`src/rtl/delay_timer.sv`:
```
// Programmable delay timer: counts `period` units of T clock cycles each, one-shot or
// auto-reload, with pause, abort and a one-cycle done strobe at every expiry.
module delay_timer #(
    parameter int unsigned CLK_HZ  = 50_000_000,
    parameter int unsigned UNIT_US = 1000,
    parameter int unsigned COUNT_W = 16
) (
    input  logic               i_clk,
    input  logic               i_rst,
    input  logic               i_set,
    input  logic               i_stop,
    input  logic               i_pause,
    input  logic               i_periodic,
    input  logic [COUNT_W-1:0] i_period,
    output logic               o_busy,
    output logic               o_free,
    output logic               o_done,
    output logic [COUNT_W-1:0] o_remaining
);

    localparam int unsigned T  = (CLK_HZ / 1_000_000) * UNIT_US;
    localparam int unsigned PW = $clog2(T);
    localparam logic [PW-1:0] PRESC_RELOAD = PW'(T - 1);

    logic               r_run;
    logic               r_mode;
    logic [COUNT_W-1:0] r_period;
    logic [COUNT_W-1:0] r_unit_cnt;
    logic [PW-1:0]      r_presc;
    logic               r_done;

    always_ff @(posedge i_clk) begin
        if (i_rst) begin
            r_run      <= 1'b0;
            r_mode     <= 1'b0;
            r_period   <= '0;
            r_unit_cnt <= '0;
            r_presc    <= '0;
            r_done     <= 1'b0;
        end else begin
            r_done <= 1'b0;
            // Stop also wins over an expiry on the same edge; harmless while idle.
            if (i_stop) begin
                r_run      <= 1'b0;
                r_unit_cnt <= '0;
            end else if (i_set) begin
                if (i_period == '0) begin
                    r_run      <= 1'b0;
                    r_unit_cnt <= '0;
                    r_done     <= 1'b1;
                end else begin
                    r_run      <= 1'b1;
                    r_mode     <= i_periodic;
                    r_period   <= i_period;
                    r_unit_cnt <= i_period;
                    r_presc    <= PRESC_RELOAD;
                end
            end else if (r_run && !i_pause) begin
                if (r_presc != '0) begin
                    r_presc <= r_presc - 1'b1;
                end else if (r_unit_cnt > COUNT_W'(1)) begin
                    r_unit_cnt <= r_unit_cnt - 1'b1;
                    r_presc    <= PRESC_RELOAD;
                end else begin
                    r_done <= 1'b1;
                    if (r_mode) begin
                        r_unit_cnt <= r_period;
                        r_presc    <= PRESC_RELOAD;
                    end else begin
                        r_run      <= 1'b0;
                        r_unit_cnt <= '0;
                    end
                end
            end
        end
    end

    assign o_busy      = r_run;
    assign o_free      = ~r_run;
    assign o_done      = r_done;
    assign o_remaining = r_unit_cnt;

endmodule

```
`config.mk`:
```
export PLATFORM = ihp-sg13g2
export DESIGN_NAME = delay_timer
export DESIGN_NICKNAME = d
export VERILOG_FILES = /design/src/rtl/delay_timer.sv
export SDC_FILE = /design/constraint.sdc
export NUM_CORES = 1
export LEC_CHECK = 0
export BUFFER_PORTS_ARGS = -buffer_cell sg13g2_buf_2
export CAP_MARGIN = 20
export CORE_ASPECT_RATIO = 1.4
export CORE_MARGIN = 25
export CORE_UTILIZATION = 46
export DETAILED_ROUTE_END_ITERATION = 8
export PLACE_DENSITY = 0.75
export REMOVE_ABC_BUFFERS = 1
export SYNTH_ARGS = -nofsm -noshare
export SYNTH_HDL_FRONTEND = slang
export SYNTH_SLANG_ARGS = --single-unit
```
`constraint.sdc`:
```
create_clock -name i_clk -period 1.68 [get_ports i_clk]
set_clock_uncertainty 0.15 [all_clocks]
set_input_delay 0.168 -clock i_clk [delete_from_list [all_inputs] [get_ports i_clk]]
set_output_delay 0.168 -clock i_clk [all_outputs]
set_load 0.02 [all_outputs]
```
==> results of run 1 <==
-- metal layers --
metal,track usage,vias up,part of all wire,routed length [µm]
Metal5,0,-,0.00083,11
Metal2,0.198,1500,0.56,7470
Metal1,-,1709,-,-
Metal4,0.00259,5,0.068,900
Metal3,0.0918,145,0.37,4880
-- final cells by class --
class	count	area [µm²]	area share
tie	51	370	0.0508
inverter	10	54.4	0.00748
clock inverter	5	27.2	0.00374
multi-input combinational	296	2910	0.399
sequential	51	2500	0.343
timing repair buffer	135	1290	0.177
clock buffer	9	131	0.0179
-- synthesized netlist by cell type --
cell type	n	area share
buf_4	4	0.010
nor2b_1	8	0.013
or4_1	2	0.0051
nor3_1	32	0.051
inv_1	10	0.0096
nand2b_1	9	0.014
nand2_1	42	0.054
buf_1	18	0.023
and3_1	5	0.011
nand4_1	5	0.0096
mux2_1	2	0.0064
o21ai_1	32	0.051
tiehi	1	0.0013
nor3_2	1	0.0029
and2_1	9	0.014
buf_2	4	0.0064
or3_1	4	0.0090
xnor2_1	2	0.0051
nor4_2	8	0.031
nor2_1	21	0.027
nand3b_1	4	0.0090
a221oi_1	7	0.018
or2_1	4	0.0064
dfrbpq_1	51	0.44
nand3_1	18	0.029
buf_8	1	0.0042
nor4_1	9	0.017
a21oi_1	64	0.10
a22oi_1	1	0.0019
and4_1	3	0.0077
a21o_1	4	0.0090
-- stage by stage --
| step | total power, mW | cells | hold WS, ns | worst slack [ns] |
|---|---|---|---|---|
| after global routing | 2.86 | 557 | 0.0359 | -0.0395 |
| after CTS | 2.73 | 548 | 0.0280 | 0.0154 |
| after global placement | 2.21 | 518 | 0.137 | 0.0569 |
| after detailed placement | 2.22 | 518 | 0.141 | 0.0416 |
| after floorplan | 2.02 | 408 | 0.0707 | -0.393 |
| final | 2.74 | 557 | 0.0493 | -0.0182 |
-- path summary, 6_finish.rpt --
check | from | end | slack [ns] | depth (start not counted)
worst max-delay path | i_period[2] | r_presc[11] | -0.02 | 10
worst min-delay path | i_period[15] | r_period[15] | 0.05 | 4
worst max register to register | o_remaining[2] | r_presc[11] | 0.07 | 9
worst min register to register | r_period[13] | r_period[13] | 0.16 | 2
-- cell families after synthesis --
| logic type | count (synthesis) | synth area share |
|---|---|---|
| and+or+nand+nor | 184 | 0.311 |
| AOI/OAI and AO/OA | 108 | 0.182 |
| DFF | 51 | 0.441 |
| buffers and inverters | 37 | 0.0534 |
| xor gates and xnor gates | 2 | 0.00512 |
| muxes | 2 | 0.00640 |
| other | 1 | 0.00128 |
-- worst register-to-register path, stage delays in order (launching register included) --
cell      delay, ns
dfrbpq_1       0.20
nor4_1         0.13
buf_1          0.11
nand4_1        0.12
buf_4          0.13
o21ai_1        0.17
and3_1         0.20
buf_1          0.12
o21ai_1        0.08
a21oi_1        0.09
-- report_power, final --
part           total [mW]  switching (mW)  internal (mW)
combinational       0.514           0.296          0.218
clock               0.492           0.285          0.207
sequential           1.73          0.0274           1.70
total                2.74           0.608           2.13
-- sequential cells by signal, indices dropped and copies added (netlist names) --
name / cells
o_remaining: 16
r_mode: 1
r_presc: 16
o_busy: 1
r_period: 16
o_done: 1
-- placed cells by master, fill, tap and decap left out, drive strengths merged, types with 5 or more instances in the layout --
master / count
nand2b: 9
nor2: 21
tiehi: 51
dlygate4sd3: 16
nand3: 18
inv: 15
nor2b: 8
dfrbpq: 51
o21ai: 32
and3: 5
a21oi: 64
and2: 9
buf: 128
nor4: 17
a221oi: 7
nand4: 5
nand2: 42
nor3: 33
-- timing repair --
item / CTS / global route
setup buffers: 0 / 9
endpoints found under the setup margin: 0 / 35
hold buffers: 16 / 0
resized for setup: 0 / 13
endpoints found under the hold margin: 23 / 0
==> results_dict.tcl, run 1 <==
set metrics [dict create \
    status "complete, but fails checks" \
    failed_checks "setup timing" \
    relSlewSlack 0.838 \
    maxSlewViolCount 0 \
    drv_fanout 0 \
    grt_max_degree 9 \
    fmax_mhz 589 \
    synth.avg_cell_area_um2 14.7 \
    cts_root_buffer "buf_4" \
    finalWorstSetupSlack_ns -0.0182 \
    syn_inst 385 \
    crit_chain "dlygate4sd3_1, buf_2, nor4_1, buf_1, nand4_1, nand3b_1, and3_1, buf_1, o21ai_1, a21oi_1" \
    final_cell_area_um2 7280 \
    crit_buf_inv 4 \
    netlist_area_um2 5670 \
    diodes 0 \
    total_leakage_power_nw 327 \
    core_area_um2 12000 \
    hold_viol_final 0 \
    first_iter_violations 264 \
    cpPeakStageDelay_ns 0.37 \
    tightest_slew_ns 0.407 \
    path_class "primary input to flip-flop" \
    maxCapViolCount 0 \
    post-route-util 0.608 \
    crit_fanout 4 \
    n_fill_cell 655 \
    ys_warn_count 1 \
    start_util 0.474 \
    synth.distinct_cells 31 \
    cts_buffers 9 \
    endpoint_kind "flip-flop" \
    clkTransAtPathRegs_ns 0.06 \
    fin_nets 576 \
    grt-ovfl-total 0 \
    area_delta_synth_final_pct 28.4 \
    seq_area_frac_synth 0.441 \
    vias 3359 \
    grt_usage 0.0704 \
    grt_pass1_wl_um 20600 \
    dieWidth_um 144 \
    ir_drop_mv 3.50 \
    dr.pass1.iters 5 \
    grt_pass1_vias 3218 \
    drt_wl_total_um 13300 \
    cts_num_sinks 51 \
    required_ns 1.65 \
    die_area_um2 26100 \
    drc 0 \
    cts.path.max_buffers 2 \
    ant_nets 0 \
    via_per_inst 6.03 \
    worstSetupStartpointType "primary input" \
    clk_latency_ns 0.24 \
    cp_slowest_cell "dlygate4sd3_1" \
    gp_congestion 0.478 \
    setup_viol 6 \
    fin_crit_sh 1.01 \
    hold_class "primary input to flip-flop" \
    antenna_found_initial 0 \
    htreeDepth 3 \
    die_h_um 181 \
    io_pins 41 \
    drive_gt1_frac 0.145 \
    ys_ff_latch 51 \
    hpwl_um 10100 \
    num_rows 34 \
    fin_crit_ns 1.70 \
    port_buffers 40 \
    placed_cell_area_um2 6730 \
    tns_ns -0.0502 \
    power_density_nw_per_um2 376 \
    cp_top_family "buffers and inverters" \
    crit_arrival_ns 1.66 \
    cp_common_cell "buf_1" \
    tritoncts "done" \
    n_tap_cell 0 \
    post_drt_wl_per_cell_um 23.8 \
]
(Power assumes the default switching activity.)
==> run 2, diff against run 1 <==
--- a/config.mk
+++ b/config.mk
@@ -11,6 +11,7 @@
 export CORE_MARGIN = 25
 export CORE_UTILIZATION = 46
 export DETAILED_ROUTE_END_ITERATION = 8
+export MAX_ROUTING_LAYER = Metal4
 export PLACE_DENSITY = 0.75
 export REMOVE_ABC_BUFFERS = 1
 export SYNTH_ARGS = -nofsm -noshare
==> constraint.sdc (replaced) <==
create_clock -name i_clk -period 2.1 [get_ports i_clk]
set_clock_uncertainty 0.15 [all_clocks]
set_input_delay 0.21 -clock i_clk [delete_from_list [all_inputs] [get_ports i_clk]]
set_output_delay 0.21 -clock i_clk [all_outputs]
set_load 0.02 [all_outputs]
==> results_dict.tcl, run 2 (synthesized netlist as in run 1, its figures left out) <==
set metrics [dict create \
    status "completed" \
    tritoncts "done" \
    rsz0062_at_grt "false" \
    cts_root_buffer "buf_4" \
    grt_usage 0.0923 \
    cts.path.max_buffers 2 \
    post_drt_wl_per_cell_um 24.4 \
    cpPeakStageDelay_ns 0.36 \
    ant_nets 0 \
    fin_crit_ns 1.93 \
    fin_crit_sh 0.919 \
    cp_top_family "simple AND/OR/NAND/NOR gates" \
    crit_buf_inv 3 \
    drt_wl_total_um 12300 \
    hold_class "primary input to flip-flop" \
    drive_gt1_frac 0.121 \
    crit_arrival_ns 1.88 \
    vias 3211 \
    total_leakage_power_nw 354 \
    io_pins 41 \
    maxCapViolCount 0 \
    layout_common_cells "64 x a21oi_1, 51 x dfrbpq_1, 51 x tiehi" \
    antenna_found_initial 0 \
    hold_viol_final 0 \
    n_tap_cell 0 \
    grt_pass1_wl_um 19800 \
    core_area_um2 12000 \
    clk_latency_ns 0.23 \
    reg2reg_setup_slack_ns 0.24 \
    drv_fanout 0 \
    worstSetupStartpointType "primary input" \
    maxSlewViolCount 0 \
    fin_nets 525 \
    rr_worst_depth 8 \
    ir_drop_mv 2.31 \
    grt-ovfl-total 0 \
    cts_setup_buffers 0 \
    num_rows 34 \
    first_iter_violations 198 \
    die_area_um2 26100 \
    tightest_slew_ns 0.408 \
    r2r_start "r_presc[4]" \
    post_cts_resized 0 \
    required_ns 2.05 \
    htreeDepth 3 \
    clkTransAtPathRegs_ns 0.05 \
    endpoint_kind "flip-flop" \
    hpwl_um 9770 \
    crit_chain "dlygate4sd3_1, buf_2, nor4_1, nand4_1, nand3b_1, and3_1, buf_1, o21ai_1, a21oi_1" \
    via_per_inst 6.35 \
    tns_ns 0 \
    path_class "primary input to flip-flop" \
    relSlewSlack 0.837 \
    regToRegEndpoint "r_presc[11]" \
    cts_buffers 9 \
    setup_viol 0 \
    grt_max_degree 9 \
    start_util 0.474 \
    port_buffers 40 \
    fmax_mhz 518 \
    gp_congestion 0.573 \
    dieWidth_um 144 \
    hold_end "r_period[10]" \
    grt_pass1_vias 3019 \
    drc 0 \
    final_common_cell "a21oi_1" \
    crit_fanout 8 \
    cts_num_sinks 51 \
    hp-start "i_period[10]" \
    diodes 0 \
    die_h_um 181 \
    cp_slowest_cell "dlygate4sd3_1" \
    hold_depth 3 \
    area_delta_synth_final_pct 18.0 \
    power_density_nw_per_um2 318 \
    dr.pass1.iters 5 \
    worst_hold_slack_ns 0.0176 \
]
==> run 2: cell types whose count changed in the layout (fill, tap and decap cells not counted), sizes merged <==
cell	delta
dlygate4sd3	-9
buf	-42
==> run 2: area by class of cell <==
type | count | area, µm²
Inverter | 10 | 54.4
Timing Repair Buffer | 84 | 751
Clock inverter | 5 | 27.2
Multi-Input combinational cell | 296 | 2860
Fill cell | 689 | 5270
Sequential cell | 51 | 2500
Clock buffer | 9 | 131
Tie cell | 51 | 370
==> run 2: how the worst max path moves through the flow <==
| stage | endpoint | start | depth (start not counted) | slack [ns] |
|---|---|---|---|---|
| final | r_presc[11] | i_period[12] | 9 | 0.17 |
| after global routing | r_presc[11] | i_period[0] | 9 | 0.03 |
| after CTS | r_presc[11] | i_period[2] | 9 | 0.18 |
| after detailed placement | r_presc[11] | r_presc[4] | 8 | 0.28 |
| after global placement | r_presc[11] | i_period[2] | 8 | 0.31 |
| after floorplan | r_presc[10] | o_remaining[4] | 6 | 0.03 |
==> run 2: repair_timing <==
| item | 4_1_cts | 5_1_grt |
|---|---|---|
| endpoints found under the setup margin | 0 | 0 |
| hold buffers | 4 | 3 |
| endpoints found under the hold margin | 4 | 3 |
==> run 2: metal layers <==
layer,vias to the layer above,routed length [µm],track usage
Metal5,-,0,-
Metal1,1611,-,-
Metal4,0,629,0.000519
Metal3,130,4600,0.0867
Metal2,1470,7100,0.191
==> run 2: metrics by stage <==
step                cell area [µm²]  power, mW  std cells   util  setup slack, ns
floorplan                      5790       1.62        408      -           0.0270
global placement               6420       1.74        485  0.537            0.310
detailed placement             6420       1.74        485  0.537            0.277
CTS                            6650       2.14        503  0.555            0.175
global route                   6700       2.22        506  0.559           0.0295
finish                         6700       2.13        506  0.559            0.171
==> run 2: worst min-delay path, stage by stage <==
cell     delay (ns)
buf_2          0.07
nand2_1        0.03
a21oi_1        0.05
==> run 2: power by group <==
| part | switching [mW] | internal (mW) |
|---|---|---|
| logic | 0.212 | 0.134 |
| registers | 0.0295 | 1.36 |
| clock network | 0.221 | 0.165 |
==> run 3, diff against run 2 <==
--- a/config.mk
+++ b/config.mk
@@ -9,10 +9,10 @@
 export CAP_MARGIN = 20
 export CORE_ASPECT_RATIO = 1.4
 export CORE_MARGIN = 25
-export CORE_UTILIZATION = 46
+export CORE_UTILIZATION = 63
 export DETAILED_ROUTE_END_ITERATION = 8
 export MAX_ROUTING_LAYER = Metal4
-export PLACE_DENSITY = 0.75
+export PLACE_DENSITY = 0.95
 export REMOVE_ABC_BUFFERS = 1
 export SYNTH_ARGS = -nofsm -noshare
 export SYNTH_HDL_FRONTEND = slang
==> results_dict.tcl, run 3 (synthesized netlist as in run 1, its figures left out) <==
set metrics [dict create \
    hold_viol_final 0 \
    io_pins 41 \
    rr_worst_depth 7 \
    cts.path.max_buffers 2 \
    multi_input_area_um2 2860 \
    crit_fanout 8 \
    seqPwrFrac 0.655 \
    grt_max_degree 9 \
    clockPowerShare 0.177 \
    crit_arrival_ns 1.83 \
    r2r_start "r_presc[0]" \
    maxCapViolCount 0 \
    register_area_um2 2500 \
    n_fill_cell 392 \
    via_per_inst 6.27 \
    tritoncts "done" \
    crit_start "r_presc[0]" \
    port_buffers 40 \
    grt_pass1_wl_um 19700 \
    ant_nets 0 \
    die_h_um 162 \
    rsz0062_at_grt "false" \
    combPwrFrac 0.168 \
    antenna_found_initial 0 \
    hold_class "primary input to flip-flop" \
    intPower_mw 1.67 \
    n_tap_cell 0 \
    clk_latency_ns 0.24 \
    diodes 0 \
    drive_gt1_frac 0.115 \
    ir_drop_mv 2.55 \
    post_cts_resized 0 \
    grt_usage 0.112 \
    power.switching_uw 458 \
    finalWorstSetupSlack_ns 0.232 \
    cp-endpoint "o_remaining[5]" \
    crit_chain "nor4_2, nand3_1, or4_1, nand2b_1, buf_1, o21ai_1, nor3_1" \
    hold_depth 3 \
    vias 3222 \
    maxSlewViolCount 0 \
    grt-ovfl-total 0 \
    fmax_mhz 535 \
    placed_cells 486 \
    grt_pass1_vias 3105 \
    cp_slowest_cell "or4_1" \
    fin_crit_sh 0.889 \
    fin_crit_ns 1.87 \
    power_switching_share 0.215 \
    fin_nets 533 \
    hpwl_um 9480 \
    first_iter_violations 297 \
    relSlewSlack 0.844 \
    dp_slack_ns 0.192 \
    num_rows 29 \
    post_drt_wl_per_cell_um 23.8 \
    reg2reg_setup_slack_ns 0.23 \
    drt_wl_total_um 12200 \
    final_common_cell "a21oi_1" \
    dr.pass1.iters 4 \
    tightest_slew_ns 0.391 \
    status "completed" \
    worstSetupStartpointType "flip-flop" \
    hp-start "i_period[2]" \
    power_density_nw_per_um2 313 \
    start_util 0.649 \
    area_delta_synth_final_pct 19.8 \
    htreeDepth 3 \
    regToRegEndpoint "o_remaining[5]" \
    drc 0 \
    clkTransAtPathRegs_ns 0.05 \
    gp_congestion 0.592 \
    fin_cells 514 \
    final_cell_area_um2 6790 \
    tns_ns 0 \
    core_area_um2 8730 \
    layout_common_cells "64 x a21oi_1, 51 x dfrbpq_1, 51 x tiehi" \
    total_leakage_power_nw 156 \
    die_area_um2 21100 \
    cts_root_buffer "buf_4" \
    cts_buffers 9 \
    endpoint_kind "flip-flop" \
    dieWidth_um 130 \
    cpPeakStageDelay_ns 0.34 \
    cts_num_sinks 51 \
    required_ns 2.06 \
    drv_fanout 0 \
    placed_cell_area_um2 6420 \
    setup_viol 0 \
    path_class "flip-flop to flip-flop" \
]
-- run 3: cell types whose count changed in the layout (fill, tap and decap cells not counted) --
cell           before  now
buf_1              34   39
dlygate4sd3_1       7   12
buf_2              43   41
-- run 3: what timing repair did --
item | CTS | global route
hold buffers | 10 | 2
setup buffers | 0 | 2
endpoints found under the hold margin | 13 | 3
endpoints found under the setup margin | 0 | 2
-- run 3: worst max-delay path, delay by kind of cell, from the launching register on --
family                 cells  cell delay [ns]
buffers and inverters      1             0.19
AOI/OAI and AO/OA          1             0.09
and+or+nand+nor            5             1.08
DFF                        1             0.23
-- run 3: routing by layer --
layer	routed length [µm]	global-route usage	up-vias
Metal1	-	-	1628
Metal5	0	-	-
Metal2	6730	0.235	1433
Metal4	939	0.00283	0
Metal3	4560	0.102	161
-- run 3: power by group through the flow --
stage	registers [mW]	logic, mW	clock network, mW
final	1.39	0.357	0.378
after floorplan	1.41	0.205	0
after global placement	1.41	0.320	0
after global routing	1.40	0.396	0.426
after detailed placement	1.41	0.332	0
after CTS	1.39	0.345	0.391
-- run 3: per-stage QoR --
| stage | hold WS (ns) | utilization | total power, mW |
|---|---|---|---|
| final | 0.0169 | 0.778 | 2.13 |
| after global routing | 0.00719 | 0.778 | 2.22 |
| after CTS | 0.000830 | 0.772 | 2.13 |
| after detailed placement | 0.142 | 0.736 | 1.74 |
| after global placement | 0.135 | 0.736 | 1.73 |
| after floorplan | 0.113 | - | 1.62 |
-- run 3: worst min path at each step --
| stage | to | slack, ns |
|---|---|---|
| 6_report | r_period[2] | 0.02 |
| 3_3_place_gp | r_presc[6] | 0.14 |
| 5_1_grt | r_period[2] | 0.007 |
| 2_1_floorplan | r_mode | 0.11 |
| 3_5_place_dp | r_period[12] | 0.14 |
| 4_1_cts | r_period[2] | 0.0008 |
-- run 3: final cells by class --
cell class	instances	area share
multi-input cells	296	0.421
flip-flops and latches	51	0.368
repair buffers	92	0.125
tie cells	51	0.0545
clock buffers	9	0.0192
inverters	10	0.00801
clock inverters	5	0.00401
